[src/rtl/led_seg_out_pkg.sv]
// -----------------------------------------------------------------------------
// led_seg_out_pkg
// Shared I/O map for the CPU output port (LEDs + seven-segment display).
// Holds the store-address constants of this block next to the switch-input
// addresses, so both windows of the I/O decode path live in one place and
// cannot silently overlap. Also provides the write-target decode helper.
// -----------------------------------------------------------------------------
package led_seg_out_pkg;

  // Output-port window (this block)
  localparam logic [7:0] ADDR_LED_LO   = 8'h60;
  localparam logic [7:0] ADDR_LED_HI   = 8'h62;
  localparam logic [7:0] ADDR_SEG_LO   = 8'h80;
  localparam logic [7:0] ADDR_SEG_HI   = 8'h84;
  localparam logic [7:0] ADDR_SEG_MASK = 8'h88;

  // Input-port window (switch block); listed here so the maps stay disjoint
  localparam logic [7:0] ADDR_SW_0     = 8'h70;
  localparam logic [7:0] ADDR_SW_1     = 8'h74;
  localparam logic [7:0] ADDR_SW_2     = 8'h78;
  localparam logic [7:0] ADDR_SW_3     = 8'h7C;

  localparam int NUM_DIGITS = 8;
  localparam int NUM_LEDS   = 24;

  // Which register a store targets
  typedef enum logic [2:0] {
    SEL_NONE     = 3'd0,
    SEL_LED_LO   = 3'd1,
    SEL_LED_HI   = 3'd2,
    SEL_SEG_LO   = 3'd3,
    SEL_SEG_HI   = 3'd4,
    SEL_SEG_MASK = 3'd5
  } reg_sel_e;

  // Address decode; anything outside the map returns SEL_NONE
  function automatic reg_sel_e decode_addr(input logic [7:0] addr);
    reg_sel_e sel;
    sel = SEL_NONE;
    case (addr)
      ADDR_LED_LO:   sel = SEL_LED_LO;
      ADDR_LED_HI:   sel = SEL_LED_HI;
      ADDR_SEG_LO:   sel = SEL_SEG_LO;
      ADDR_SEG_HI:   sel = SEL_SEG_HI;
      ADDR_SEG_MASK: sel = SEL_SEG_MASK;
      default:       sel = SEL_NONE;
    endcase
    return sel;
  endfunction

endpackage

[src/rtl/led_seg_out_hex_to_seg.sv]
// -----------------------------------------------------------------------------
// hex_to_seg
// Purely combinational hex-digit to seven-segment decoder.
// Ports:
//   i_nibble  in  4  hex value 0..F
//   o_seg     out 7  segments {g,f,e,d,c,b,a}, active-high
// Letters use the usual mixed-case glyphs: A b C d E F.
// -----------------------------------------------------------------------------
module hex_to_seg (
  input  logic [3:0] i_nibble,
  output logic [6:0] o_seg
);

  always_comb begin
    o_seg = 7'h00;
    case (i_nibble)
      4'h0: o_seg = 7'h3F;
      4'h1: o_seg = 7'h06;
      4'h2: o_seg = 7'h5B;
      4'h3: o_seg = 7'h4F;
      4'h4: o_seg = 7'h66;
      4'h5: o_seg = 7'h6D;
      4'h6: o_seg = 7'h7D;
      4'h7: o_seg = 7'h07;
      4'h8: o_seg = 7'h7F;
      4'h9: o_seg = 7'h6F;
      4'hA: o_seg = 7'h77;
      4'hB: o_seg = 7'h7C;
      4'hC: o_seg = 7'h39;
      4'hD: o_seg = 7'h5E;
      4'hE: o_seg = 7'h79;
      4'hF: o_seg = 7'h71;
      default: o_seg = 7'h00;
    endcase
  end

endmodule

[src/rtl/led_seg_out.sv]
// -----------------------------------------------------------------------------
// led_seg_out
// Memory-mapped CPU output port. Captures store data for 24 discrete LEDs and
// a 32-bit hex value shown on an 8-digit common-anode seven-segment display,
// scanned one digit at a time.
// Ports:
//   clk        in   1   system clock, rising edge
//   rst        in   1   synchronous active-high reset
//   LEDCtrl    in   1   write strobe from the I/O decoder
//   ALU_addr   in   8   low byte of store address
//   WriteData  in  16   store data
//   LEDOut     out 24   LED drive, active-high, registered
//   SegEn      out  8   digit anodes, active-low, registered (bit 0 = rightmost)
//   SegOut     out  8   cathodes {dp,g,f,e,d,c,b,a}, active-low, registered
// Parameter:
//   SCAN_DIV   clock cycles each digit stays lit (2..2^20)
//
// Bus handshake: LEDCtrl is a one-cycle store strobe with no back-pressure;
// every cycle with LEDCtrl=1 is a complete transfer of WriteData to the
// register selected by ALU_addr, so back-to-back stores are always accepted.
// -----------------------------------------------------------------------------
module led_seg_out
  import led_seg_out_pkg::*;
#(
  parameter int SCAN_DIV = 100000
) (
  input  logic        clk,
  input  logic        rst,
  input  logic        LEDCtrl,
  input  logic [7:0]  ALU_addr,
  input  logic [15:0] WriteData,
  output logic [23:0] LEDOut,
  output logic [7:0]  SegEn,
  output logic [7:0]  SegOut
);

  localparam int                CNT_W    = (SCAN_DIV > 1) ? $clog2(SCAN_DIV) : 1;
  localparam logic [CNT_W-1:0]  CNT_LAST = CNT_W'(SCAN_DIV - 1);

  // Architectural state
  logic [NUM_LEDS-1:0] r_led;
  logic [31:0]         r_seg_val;
  logic [7:0]          r_dig_mask;
  logic [CNT_W-1:0]    r_scan_cnt;
  logic [2:0]          r_dig_idx;
  logic [7:0]          r_seg_en;
  logic [7:0]          r_seg_out;

  // Decode / datapath
  reg_sel_e            w_sel;
  logic                w_scan_wrap;
  logic [3:0]          w_nibble;
  logic [6:0]          w_seg_pat;
  logic                w_dig_on;

  assign w_sel       = LEDCtrl ? decode_addr(ALU_addr) : SEL_NONE;
  assign w_scan_wrap = (r_scan_cnt == CNT_LAST);

  // Single decoder on the nibble of the currently selected digit
  assign w_nibble    = r_seg_val[{r_dig_idx, 2'b00} +: 4];
  assign w_dig_on    = r_dig_mask[r_dig_idx];

  hex_to_seg u_hex_to_seg (
    .i_nibble (w_nibble),
    .o_seg    (w_seg_pat)
  );

  // Store capture
  always_ff @(posedge clk) begin
    if (rst) begin
      r_led      <= '0;
      r_seg_val  <= '0;
      r_dig_mask <= 8'hFF;
    end else begin
      case (w_sel)
        SEL_LED_LO:   r_led[15:0]      <= WriteData;
        SEL_LED_HI:   r_led[23:16]     <= WriteData[7:0];
        SEL_SEG_LO:   r_seg_val[15:0]  <= WriteData;
        SEL_SEG_HI:   r_seg_val[31:16] <= WriteData;
        SEL_SEG_MASK: r_dig_mask       <= WriteData[7:0];
        default: ;
      endcase
    end
  end

  // Digit scan: dwell SCAN_DIV cycles on each digit, then advance (mod 8)
  always_ff @(posedge clk) begin
    if (rst) begin
      r_scan_cnt <= '0;
      r_dig_idx  <= '0;
    end else if (w_scan_wrap) begin
      r_scan_cnt <= '0;
      r_dig_idx  <= r_dig_idx + 3'd1;
    end else begin
      r_scan_cnt <= r_scan_cnt + 1'b1;
    end
  end

  // Output registers follow the current digit and current register contents,
  // so a store to the lit digit shows up mid-dwell one cycle later.
  always_ff @(posedge clk) begin
    if (rst) begin
      r_seg_en  <= 8'hFF;
      r_seg_out <= 8'hFF;
    end else if (w_dig_on) begin
      r_seg_en  <= ~(8'h01 << r_dig_idx);
      r_seg_out <= ~{1'b0, w_seg_pat};
    end else begin
      r_seg_en  <= 8'hFF;
      r_seg_out <= 8'hFF;
    end
  end

  assign LEDOut = r_led;
  assign SegEn  = r_seg_en;
  assign SegOut = r_seg_out;

endmodule
[config.mk]
export PLATFORM = ihp-sg13g2
export DESIGN_NAME = led_seg_out
export DESIGN_NICKNAME = d
export VERILOG_FILES = /design/src/rtl/led_seg_out_pkg.sv /design/src/rtl/led_seg_out_hex_to_seg.sv /design/src/rtl/led_seg_out.sv
export SDC_FILE = /design/constraint.sdc
export NUM_CORES = 1
export LEC_CHECK = 0
export ABC_AREA = 0
export BUFFER_PORTS_ARGS = -buffer_cell sg13g2_buf_1
export CORE_ASPECT_RATIO = 1.25
export CORE_MARGIN = 20
export CORE_UTILIZATION = 55
export DETAILED_ROUTE_END_ITERATION = 10
export GPL_TIMING_DRIVEN = 0
export HOLD_SLACK_MARGIN = 0.1
export PLACE_DENSITY = 0.8
export SYNTH_ARGS = -nofsm -noshare
export SYNTH_HDL_FRONTEND = slang
export SYNTH_SLANG_ARGS = --single-unit
[constraint.sdc]
create_clock -name clk -period 1.7 [get_ports clk]
set_input_delay 0.34 -clock clk [delete_from_list [all_inputs] [get_ports clk]]
set_output_delay 0.34 -clock clk [all_outputs]
set_load 0.02 [all_outputs]
==> results of run 1 <==
[critical path, delay by kind of cell, from the launching register on]
family	cells	cell delay [ns]
DFF	1	0.17
muxes	2	0.35
AOI/OAI and AO/OA	2	0.25
and+or+nand+nor	1	0.11
buffers and inverters	5	0.59
[path summary, 6_finish.rpt]
kind	startpoint	to	slack, ns	depth (start not counted)
worst max-delay path	r_dig_idx[1]	SegOut[0]	0.09	10
worst min-delay path	WriteData[14]	r_seg_val[30]	0.19	3
worst max register to register	r_dig_idx[1]	SegOut[0]	0.09	10
worst min register to register	r_seg_val[16]	r_seg_val[16]	0.30	2
[metal layers]
layer | global-route usage | wire length (um)
Metal3 | 0.1181 | 6807
Metal4 | 0 | 702
Metal5 | 0 | 0
Metal2 | 0.2280 | 9151
[state kept, by name (all words and copies together), names as in the netlist]
register    cells
SegOut          7
SegEn           8
r_seg_val      32
r_dig_mask      8
LEDOut         24
r_dig_idx       3
r_scan_cnt     17
[metrics by stage]
step,setup slack (ns),instances,instance area (um^2),hold WS (ns),power [mW]
after floorplan,0.2267,594,9495,0.2754,3.206
after global placement,0.07775,657,9952,0.2875,3.253
after detailed placement,-0.1794,682,10130,0.2918,3.265
after CTS,0.006285,712,10610,0.1771,4.580
after global routing,-0.01019,714,10650,0.1614,4.676
final,0.09403,714,10650,0.1948,4.558
[area by class of cell]
class                      count  area, um^2
clock buffer                  17       391.9
sequential                    99        4850
clock inverter                13       70.76
inverter                      10       54.43
tie                          100       725.8
fill                         731        4699
timing repair buffer          90       671.3
multi-input combinational    347        3554
buffer                        38       332.0
[layout by cell type (no fill, tap or decap), types with 3 or more instances in the layout]
| master | count |
|---|---|
| buf_2 | 21 |
| nor4_2 | 3 |
| mux4_1 | 4 |
| buf_1 | 102 |
| o21ai_1 | 13 |
| nor4_1 | 4 |
| dfrbpq_1 | 99 |
| nor2_1 | 33 |
| nor2_2 | 5 |
| buf_4 | 6 |
| nor3_1 | 9 |
| nor2b_1 | 20 |
| or2_1 | 12 |
| nand3b_1 | 4 |
| tiehi | 100 |
| xnor2_1 | 13 |
| mux2_1 | 30 |
| buf_8 | 16 |
| nand4_1 | 6 |
| nand2_1 | 78 |
| a21oi_1 | 47 |
| nand3_1 | 15 |
| nand2b_1 | 29 |
| and2_1 | 7 |
| inv_1 | 23 |
| xor2_1 | 7 |
[power groups by stage]
| stage | clock network [mW] | registers, mW | logic [mW] |
|---|---|---|---|
| 3_3_place_gp | 0 | 3.14 | 0.111 |
| 5_1_grt | 1.43 | 3.11 | 0.142 |
| 2_1_floorplan | 0 | 3.15 | 0.0584 |
| 6_report | 1.32 | 3.11 | 0.125 |
| 3_5_place_dp | 0 | 3.14 | 0.122 |
| 4_1_cts | 1.35 | 3.11 | 0.122 |
[kinds of logic after synthesis]
| logic type | count (synthesis) |
|---|---|
| AO/OA/AOI/OAI | 63 |
| XOR/XNOR | 20 |
| buffers and inverters | 48 |
| flip-flops | 99 |
| multiplexers | 34 |
| other | 1 |
| AND/OR/NAND/NOR | 230 |
[timing repair]
action                     in CTS  in global routing
resized for setup               4                  8
setup endpoints to repair       6                 18
pin swaps                       0                  2
setup buffers                   0                  2
==> metrics.md, run 1 <==
| Metric | Value |
|---|---|
| Status | finished, violations left |
| Violated checks | max-fanout violations |
| Final count of pins violating max slew | 0 |
| Worst Skew | 0.002153 ns |
| Final core area utilization | 0.6939 |
| Clk pwr share | 0.291 |
| Latest clock arrival within the worst-skew pair | 0.34 ns |
| Clock root buffer | buf_4 |
| Count of cell types in the netlist | 29 |
| Leakage power | 345.3 nW |
| Period minus WS final | 1.606 ns |
| Switching power of the nets | 0.6893 mW |
| Final GP Congestion | 0.5313 |
| Cell-by-cell listing of the critical path | buf_2 > buf_2 > buf_2 > mux4_1 > mux2_1 > inv_1 > buf_1 > a21oi_1 > o21ai_1 > nand3_1 |
| Post-synthesis to final-layout area growth | 21.36% |
| Sequential element share of the synthesized area | 0.5526 |
| Mux cell area share after synthesis | 0.07939 |
| Overall global routing resource usage | 0.08319 |
| Netlist area before placement | 8776 um^2 |
| Number of DRC violations after detailed-routing iteration 0 | 236 |
| Library cell appearing most often on the critical path | buf_2 |
| DRC violation count after routing | 0 |
| Startpoint type of the worst setup path | register |
| Post-layout nets | 730 |
| Largest net degree at the start of global routing | 17 |
| Port Buffer Count | 63 |
| Synth top area cells | dfrbpq_1 55%, nand2_1 6.5%, mux2_1 6.2% |
| Maximum VDD drop | 4926 uV |
| Fraction of post-synthesis cell area in the top cell type by area | 0.5526 |
| Leading area contributor after synthesis | dfrbpq_1 |
| Overall die height | 181.2 um |
| Tightest slew margin relative to the limit | 0.8890 |
| Via count normalized by instance count | 5.503 |
| Pin slew with the least headroom to its limit | 0.2784 ns |
| Number of antenna violations at the first check in global routing | 0 |
| Post-Syn Instances | 495 |
| Total half-perimeter wirelength after legalization and detailed placement | 13180 um |
| Number of register bits inferred by synthesis | 99 |
| Worst setup EP type | register |
| Row Count | 36 |
| Mean area per synthesized cell | 17.73 um^2 |
| Number of global-route vias before repair | 3930 |
| Ratio of cells with drive above 1 in the final layout | 0.07283 |
| Kind of path behind the tightest hold check | input pin to register |
| Critical setup path kind | register to register |
| Total number of H-tree levels | 4 |
| Simple-Gate Fraction of Synth Area | 0.2239 |
| Most common cell in the synthesized netlist | dfrbpq_1 |
| Crit Path Max Fanout | 8 |
| DR WL/cell | 23.34 um |
| Compound-gate portion of the synthesized area | 0.06615 |
| Tap Cells | 0 |
| Internal power | 3.868 mW |
| Clock transition at path regs | 0.04 ns |
| Setup TNS Final | 0 ns |
| Die area | 27730 um^2 |
| Final period utilization | 0.9447 |
| Pins over their fanout limit | 1 |
| TritonCTS clock tree | done |
| Boundary pin count | 67 |
| CP arrival | 1.82 ns |
| Parity-gate share of the synthesized area counting xor and xnor cells | 0.03308 |
| Total core area | 15350 um^2 |
| Remaining Overflow, GRT | 0 |
| Die span in x | 153.0 um |
| DRT antenna net count | 0 |
| Largest buffer count on any clock path | 2 |
| Synth cell count leaders | 99 x dfrbpq_1, 78 x nand2_1, 47 x a21oi_1, 35 x nor2_1, 30 x mux2_1 |
| Required @ worst endpoint | 1.91 ns |
| Wire length of the first global-routing pass | 26050 um |
| Share of power burned in registers | 0.682 |
| Delay contributed by the slowest stage of the critical path | 0.20 ns |
| CP max stage cell | mux2_1 |
| Total number of vias | 3929 |
| Power density over cell area | 428.0 nW/um^2 |
| Clock tree sinks | 99 |
| CTS Buf Count | 17 |
| Highest Clock Rate | 0.6227 GHz |
| Final number of hold-violating endpoints | 0 |
| # Max-Cap Violations | 0 |
| Number of detailed-route iterations in the first pass | 4 |
| Ys Warns | 1 |
| Share of total power in combinational logic | 0.027 |
| Total inserted antenna cells | 0 |
| Combinational family with the most area after synthesis | simple AND/OR/NAND/NOR gates |
| Total wirelength of the detailed-routed design | 16660 um |
| Leading register cell type out of synthesis | dfrbpq_1 |
| # hold bufs at CTS | 0 |
| # setup viols final | 0 |
| Starting density of the core | 0.5717 |
| Proportion of total power due to net switching | 0.1512 |
Note: power is estimated with default switching activity, not from simulation.
==> run 2: changes to the inputs <==
--- a/config.mk
+++ b/config.mk
@@ -10,6 +10,7 @@
 export CORE_ASPECT_RATIO = 1.25
 export CORE_MARGIN = 20
 export CORE_UTILIZATION = 55
+export CTS_CLUSTER_SIZE = 5
 export DETAILED_ROUTE_END_ITERATION = 10
 export GPL_TIMING_DRIVEN = 0
 export HOLD_SLACK_MARGIN = 0.1
==> constraint.sdc (replaced) <==
create_clock -name clk -period 1.9 [get_ports clk]
set_input_delay 0.38 -clock clk [delete_from_list [all_inputs] [get_ports clk]]
set_output_delay 0.38 -clock clk [all_outputs]
set_load 0.02 [all_outputs]
==> metrics.md, run 2 (synthesis gave the netlist of run 1 again) <==
| Metric | Value |
|---|---|
| Number of DRC violations after detailed-routing iteration 0 | 241 |
| Ratio of cells with drive above 1 in the final layout | 0.06039 |
| Tightest slew margin relative to the limit | 0.8884 |
| Clock transition at path regs | 0.04 ns |
| Leakage power | 347.8 nW |
| Port Buffer Count | 63 |
| Fillers | 730 |
| # setup viols final | 0 |
| # hold bufs at CTS | 0 |
| Reg-to-Reg End | SegOut[5] |
| Total wirelength of the detailed-routed design | 16550 um |
| Clock tree sinks | 99 |
| Status | finished, violations left |
| Number of antenna violations at the first check in global routing | 0 |
| Crit Path Max Fanout | 8 |
| PnR Total Power | 4.075 mW |
| Largest buffer count on any clock path | 2 |
| Total core area | 15350 um^2 |
| Number of global-route vias before repair | 3923 |
| Total area of sequential cells | 4850 um^2 |
| CP max stage cell | buf_1 |
| Startpoint of the most critical hold path | WriteData[14] |
| CP arrival | 2.00 ns |
| Starting density of the core | 0.5717 |
| Multi-input logic area | 3536 um^2 |
| Top register by number of flip-flops | r_seg_val |
| Final Hold Slack | 0.2380 ns |
| DR WL/cell | 23.24 um |
| Clock root buffer | buf_4 |
| Total inserted antenna cells | 0 |
| Worst setup EP type | register |
| Maximum VDD drop | 4405 uV |
| Row Count | 36 |
| Total number of vias | 3908 |
| Final GP Congestion | 0.5313 |
| Period minus WS final | 1.788 ns |
| Leading cell types in the layout, fill and taps excluded | 106 x buf_1, 100 x tiehi, 99 x dfrbpq_1 |
| Final period utilization | 0.9412 |
| Die area | 27730 um^2 |
| Via count normalized by instance count | 5.489 |
| Required @ worst endpoint | 2.11 ns |
| Library cell appearing most often on the critical path | buf_2 |
| Cell-by-cell listing of the critical path | buf_2 > buf_1 > buf_2 > buf_2 > nor2_1 > o21ai_1 > nand2_1 > buf_2 > buf_1 > nor2_1 > a21oi_1 > o21ai_1 |
| Tap Cells | 0 |
| Violated checks | max-fanout violations |
| Most frequent standard cell in the layout excluding fill and tap cells | buf_1 |
| Proportion of total power due to net switching | 0.1507 |
| Sink of the worst hold path | r_seg_val[30] |
| DRT antenna net count | 0 |
| Internal power | 3.461 mW |
| Design area | 10600 um^2 |
| Count of cells along the worst hold path | 3 |
| Total number of H-tree levels | 4 |
| Post-synthesis to final-layout area growth | 20.80% |
| Share of total power in combinational logic | 0.027 |
| Number of cells on the worst reg-to-reg path | 12 |
| Pin slew with the least headroom to its limit | 0.2799 ns |
| Dpl cell area | 10130 um^2 |
| Delay contributed by the slowest stage of the critical path | 0.19 ns |
| Share of power burned in registers | 0.683 |
| Power density over cell area | 384.4 nW/um^2 |
| Number of detailed-route iterations in the first pass | 4 |
| Remaining Overflow, GRT | 0 |
| Switching power of the nets | 0.6140 mW |
| Boundary pin count | 67 |
| Startpoint of the worst register-to-register path | r_dig_idx[1] |
| Latest clock arrival within the worst-skew pair | 0.34 ns |
| Critical setup path kind | register to register |
| Pins over their fanout limit | 1 |
| Overall die height | 181.2 um |
| Largest net degree at the start of global routing | 17 |
| DRC violation count after routing | 0 |
| TritonCTS clock tree | done |
| Wire length of the first global-routing pass | 26000 um |
| Die span in x | 153.0 um |
| Highest Clock Rate | 0.5592 GHz |
| Post-CTS sizing | 0 |
| # Max-Cap Violations | 0 |
| Setup slack of the most critical reg-to-reg path | 0.11 ns |
| Flip-flop count of the largest register after layout | 32 |
| Clk pwr share | 0.290 |
| Startpoint type of the worst setup path | register |
| Kind of path behind the tightest hold check | input pin to register |
| Final count of pins violating max slew | 0 |
| CTS Buf Count | 17 |
| Overall global routing resource usage | 0.08294 |
| Post-CTS setup buffers | 0 |
| Final number of hold-violating endpoints | 0 |
| Post-layout nets | 728 |
| Worst Skew | 0.001968 ns |
| Total half-perimeter wirelength after legalization and detailed placement | 13180 um |
## run 2: cell count changes in the layout (fill, tap and decap cells not counted), moves of 2 or more
| cell | previous run | this run |
|---|---|---|
| buf_1 | 102 | 106 |
| buf_2 | 21 | 16 |
| nor2_1 | 33 | 35 |
| nor2_2 | 5 | 3 |
## run 2: cell type report
cell class	instances	area share
sequential	99	0.4575
clock inverter	13	0.006675
timing repair buffer	88	0.06041
clock buffer	17	0.03697
buffer	38	0.03132
inverter	10	0.005134
multi-input combinational	347	0.3336
tie	100	0.06846
## run 2: routing by layer
layer / global-route usage / vias up / wire, um
Metal5: 0 / - / 0
Metal4: 0 / 0 / 721
Metal3: 0.1181 / 99 / 6828
Metal2: 0.2269 / 1769 / 8996
Metal1: - / 2040 / -
## run 2: how the worst max path moves through the flow
stage | startpoint | end | slack [ns] | depth (start not counted)
floorplan | ALU_addr[0] | r_dig_mask[3] | 0.39 | 8
global placement | ALU_addr[0] | r_seg_val[13] | 0.24 | 10
detailed placement | ALU_addr[0] | r_seg_val[8] | -0.02 | 11
CTS | r_dig_idx[1] | SegOut[5] | 0.1 | 12
global route | r_dig_idx[1] | SegOut[5] | -0.006 | 12
finish | r_dig_idx[1] | SegOut[5] | 0.11 | 12
## run 2: power by group through the flow
stage	registers, mW	logic (mW)	clock network, mW
2_1_floorplan	2.82	0.0523	0
6_report	2.78	0.112	1.18
4_1_cts	2.78	0.109	1.21
3_5_place_dp	2.81	0.109	0
5_1_grt	2.78	0.127	1.28
3_3_place_gp	2.81	0.0994	0
## run 2: critical path, delay by kind of cell, from the launching register on
| kind | cells | cell delay (ns) |
|---|---|---|
| buf+inv | 6 | 0.83 |
| simple gates | 3 | 0.35 |
| flops | 1 | 0.17 |
| compound gates | 3 | 0.32 |
## run 2: through the flow
step / setup WS [ns] / utilization / instances / setup TNS, ns
final: 0.1118 / 0.6907 / 712 / 0
after global routing: -0.005704 / 0.6907 / 712 / -0.006081
after CTS: 0.09858 / 0.6903 / 712 / 0
after detailed placement: -0.01937 / 0.6602 / 682 / -0.04580
after global placement: 0.2378 / 0.6483 / 657 / 0
after floorplan: 0.3867 / - / 594 / 0
==> run 3: changes to the inputs <==
==> constraint.sdc (replaced) <==
create_clock -name clk -period 1.8 [get_ports clk]
set_input_delay 0.36 -clock clk [delete_from_list [all_inputs] [get_ports clk]]
set_output_delay 0.36 -clock clk [all_outputs]
set_load 0.02 [all_outputs]
==> metrics.md, run 3 (synthesis gave the netlist of run 1 again) <==
| Metric | Value |
|---|---|
| Ratio of cells with drive above 1 in the final layout | 0.06592 |
| Number of detailed-route iterations in the first pass | 4 |
| Final period utilization | 0.9161 |
| Post-synthesis to final-layout area growth | 20.98% |
| Fillers | 729 |
| Wire length of the first global-routing pass | 26000 um |
| Delay contributed by the slowest stage of the critical path | 0.17 ns |
| Pin slew with the least headroom to its limit | 0.2787 ns |
| Final Hold Slack | 0.2199 ns |
| CP Buf/Inv Count | 7 |
| DRT antenna net count | 0 |
| Remaining Overflow, GRT | 0 |
| Die span in x | 153.0 um |
| Tightest slew margin relative to the limit | 0.8888 |
| PnR Total Power | 4.300 mW |
| Largest buffer count on any clock path | 2 |
| Highest-utilization routing layer at the global route stage | Metal2 |
| Starting density of the core | 0.5717 |
| Overall die height | 181.2 um |
| RSZ-0062 raised after global routing | no |
| Clock tree sinks | 99 |
| Total wirelength of the detailed-routed design | 16540 um |
| Worst Skew | 0.002235 ns |
| Global Route Metal4 Usage | 0 |
| Worst setup EP type | register |
| Boundary pin count | 67 |
| Critical setup path kind | register to register |
| Number of DRC violations after detailed-routing iteration 0 | 221 |
| Leakage power | 347.4 nW |
| Die area | 27730 um^2 |
| Count of cells along the worst hold path | 3 |
| Total inserted antenna cells | 0 |
| Final number of hold-violating endpoints | 0 |
| Period minus WS final | 1.649 ns |
| # Max-Cap Violations | 0 |
| Setup slack of the most critical reg-to-reg path | 0.15 ns |
| Reg-to-Reg End | SegOut[0] |
| Number of global-route vias before repair | 3923 |
| Library cell appearing most often on the critical path | buf_2 |
| Kind of path behind the tightest hold check | input pin to register |
| Final core area utilization | 0.6917 |
| Crit. Startpoint | r_dig_idx[1] |
| Power density over cell area | 405.0 nW/um^2 |
| TritonCTS clock tree | done |
| Sink of the worst hold path | r_seg_val[30] |
| Cell-by-cell listing of the critical path | buf_2 > buf_2 > buf_2 > buf_2 > nand2_1 > nand3_1 > and3_1 > buf_1 > buf_2 > buf_1 > nand2_1 > nand3_1 > nand3_1 |
| Total number of vias | 3902 |
| Total half-perimeter wirelength after legalization and detailed placement | 13180 um |
| # setup viols final | 0 |
| Number of antenna violations at the first check in global routing | 0 |
| Required @ worst endpoint | 2.01 ns |
| Maximum VDD drop | 4653 uV |
| GR Util Metal2 | 0.2269 |
| Clock transition at path regs | 0.04 ns |
| Pins over their fanout limit | 1 |
| Largest net degree at the start of global routing | 17 |
| Total core area | 15350 um^2 |
| Startpoint of the most critical hold path | WriteData[14] |
| Post-layout nets | 729 |
| Number of logic stages on the critical path including buffering | 13 |
| Leading cell types in the layout, fill and taps excluded | 104 x buf_1, 100 x tiehi, 99 x dfrbpq_1 |
| Port Buffer Count | 63 |
| Flip-flop count of the largest register after layout | 32 |
| Startpoint of the worst register-to-register path | r_dig_idx[1] |
| CP arrival | 1.86 ns |
| CTS Buf Count | 17 |
| Final GP Congestion | 0.5313 |
| Startpoint type of the worst setup path | register |
| Final count of pins violating max slew | 0 |
| Number of cells on the worst reg-to-reg path | 13 |
| Via count normalized by instance count | 5.473 |
| CP max stage cell | dfrbpq_1 |
| Row Count | 36 |
| Violated checks | max-fanout violations |
| DRC violation count after routing | 0 |
| Dominant delay contributor by cell family on the critical path | buffers and inverters |
| DR WL/cell | 23.19 um |
| Latest clock arrival within the worst-skew pair | 0.34 ns |
| Total number of H-tree levels | 4 |
| Most frequent standard cell in the layout excluding fill and tap cells | buf_1 |
| Clock root buffer | buf_4 |
| Overall global routing resource usage | 0.08294 |
| Status | finished, violations left |
| Crit Path Max Fanout | 8 |
| Top register by number of flip-flops | r_seg_val |
| Highest Clock Rate | 0.6065 GHz |
| Tap Cells | 0 |
| GRT Metal3 Usage | 0.1181 |
==> run 3: worst min-delay path: stages <==
cell and delay, ns:
buf_1 0.07, nand2_1 0.04, a21oi_1 0.05
==> run 3: what timing repair did <==
item                       4_1_cts  5_1_grt
setup buffers                    0        1
setup endpoints to repair        1       11
gates resized for setup          1        5
gates cloned                     0        0
pin swaps                        0        1
hold buffers                     0        0
==> run 3: layout make-up <==
type | instances | area [um^2] | area share
tie cells | 100 | 725.8 | 0.06835
flip-flops and latches | 99 | 4850 | 0.4568
multi-input cells | 347 | 3540 | 0.3334
clock buffers | 17 | 391.9 | 0.03691
inverters | 10 | 54.43 | 0.005126
clock inverters | 13 | 70.76 | 0.006664
plain buffers | 38 | 332.0 | 0.03127
repair buffers | 89 | 653.2 | 0.06152
==> run 3: routing by layer <==
layer,share of wire,routed length (um)
Metal3,0.41,6775
Metal4,0.054,889
Metal5,0,0
Metal2,0.54,8872
==> run 3: how the worst max path moves through the flow <==
stage | slack [ns] | endpoint
5_1_grt | 0.007 | SegOut[5]
3_3_place_gp | 0.16 | r_seg_val[13]
6_report | 0.15 | SegOut[0]
4_1_cts | 0.08 | SegOut[5]
3_5_place_dp | -0.1 | r_seg_val[8]
2_1_floorplan | 0.31 | r_dig_mask[3]
==> run 3: power by group <==
| part | internal [mW] | switching (mW) |
|---|---|---|
| Sequential | 2.93 | 0.00499 |
| Clock | 0.693 | 0.553 |
| Combinational | 0.0291 | 0.0883 |
| Total | 3.65 | 0.646 |
==> run 3: stage by stage <==
step           cells  setup TNS, ns  worst slack, ns  instance area (um^2)
3_5_place_dp     682        -0.6829         -0.09937                 10130
5_1_grt          713              0         0.006522                 10620
4_1_cts          712              0          0.07857                 10600
2_1_floorplan    594              0           0.3067                  9495
6_report         713              0           0.1511                 10620
3_3_place_gp     657              0           0.1578                  9952
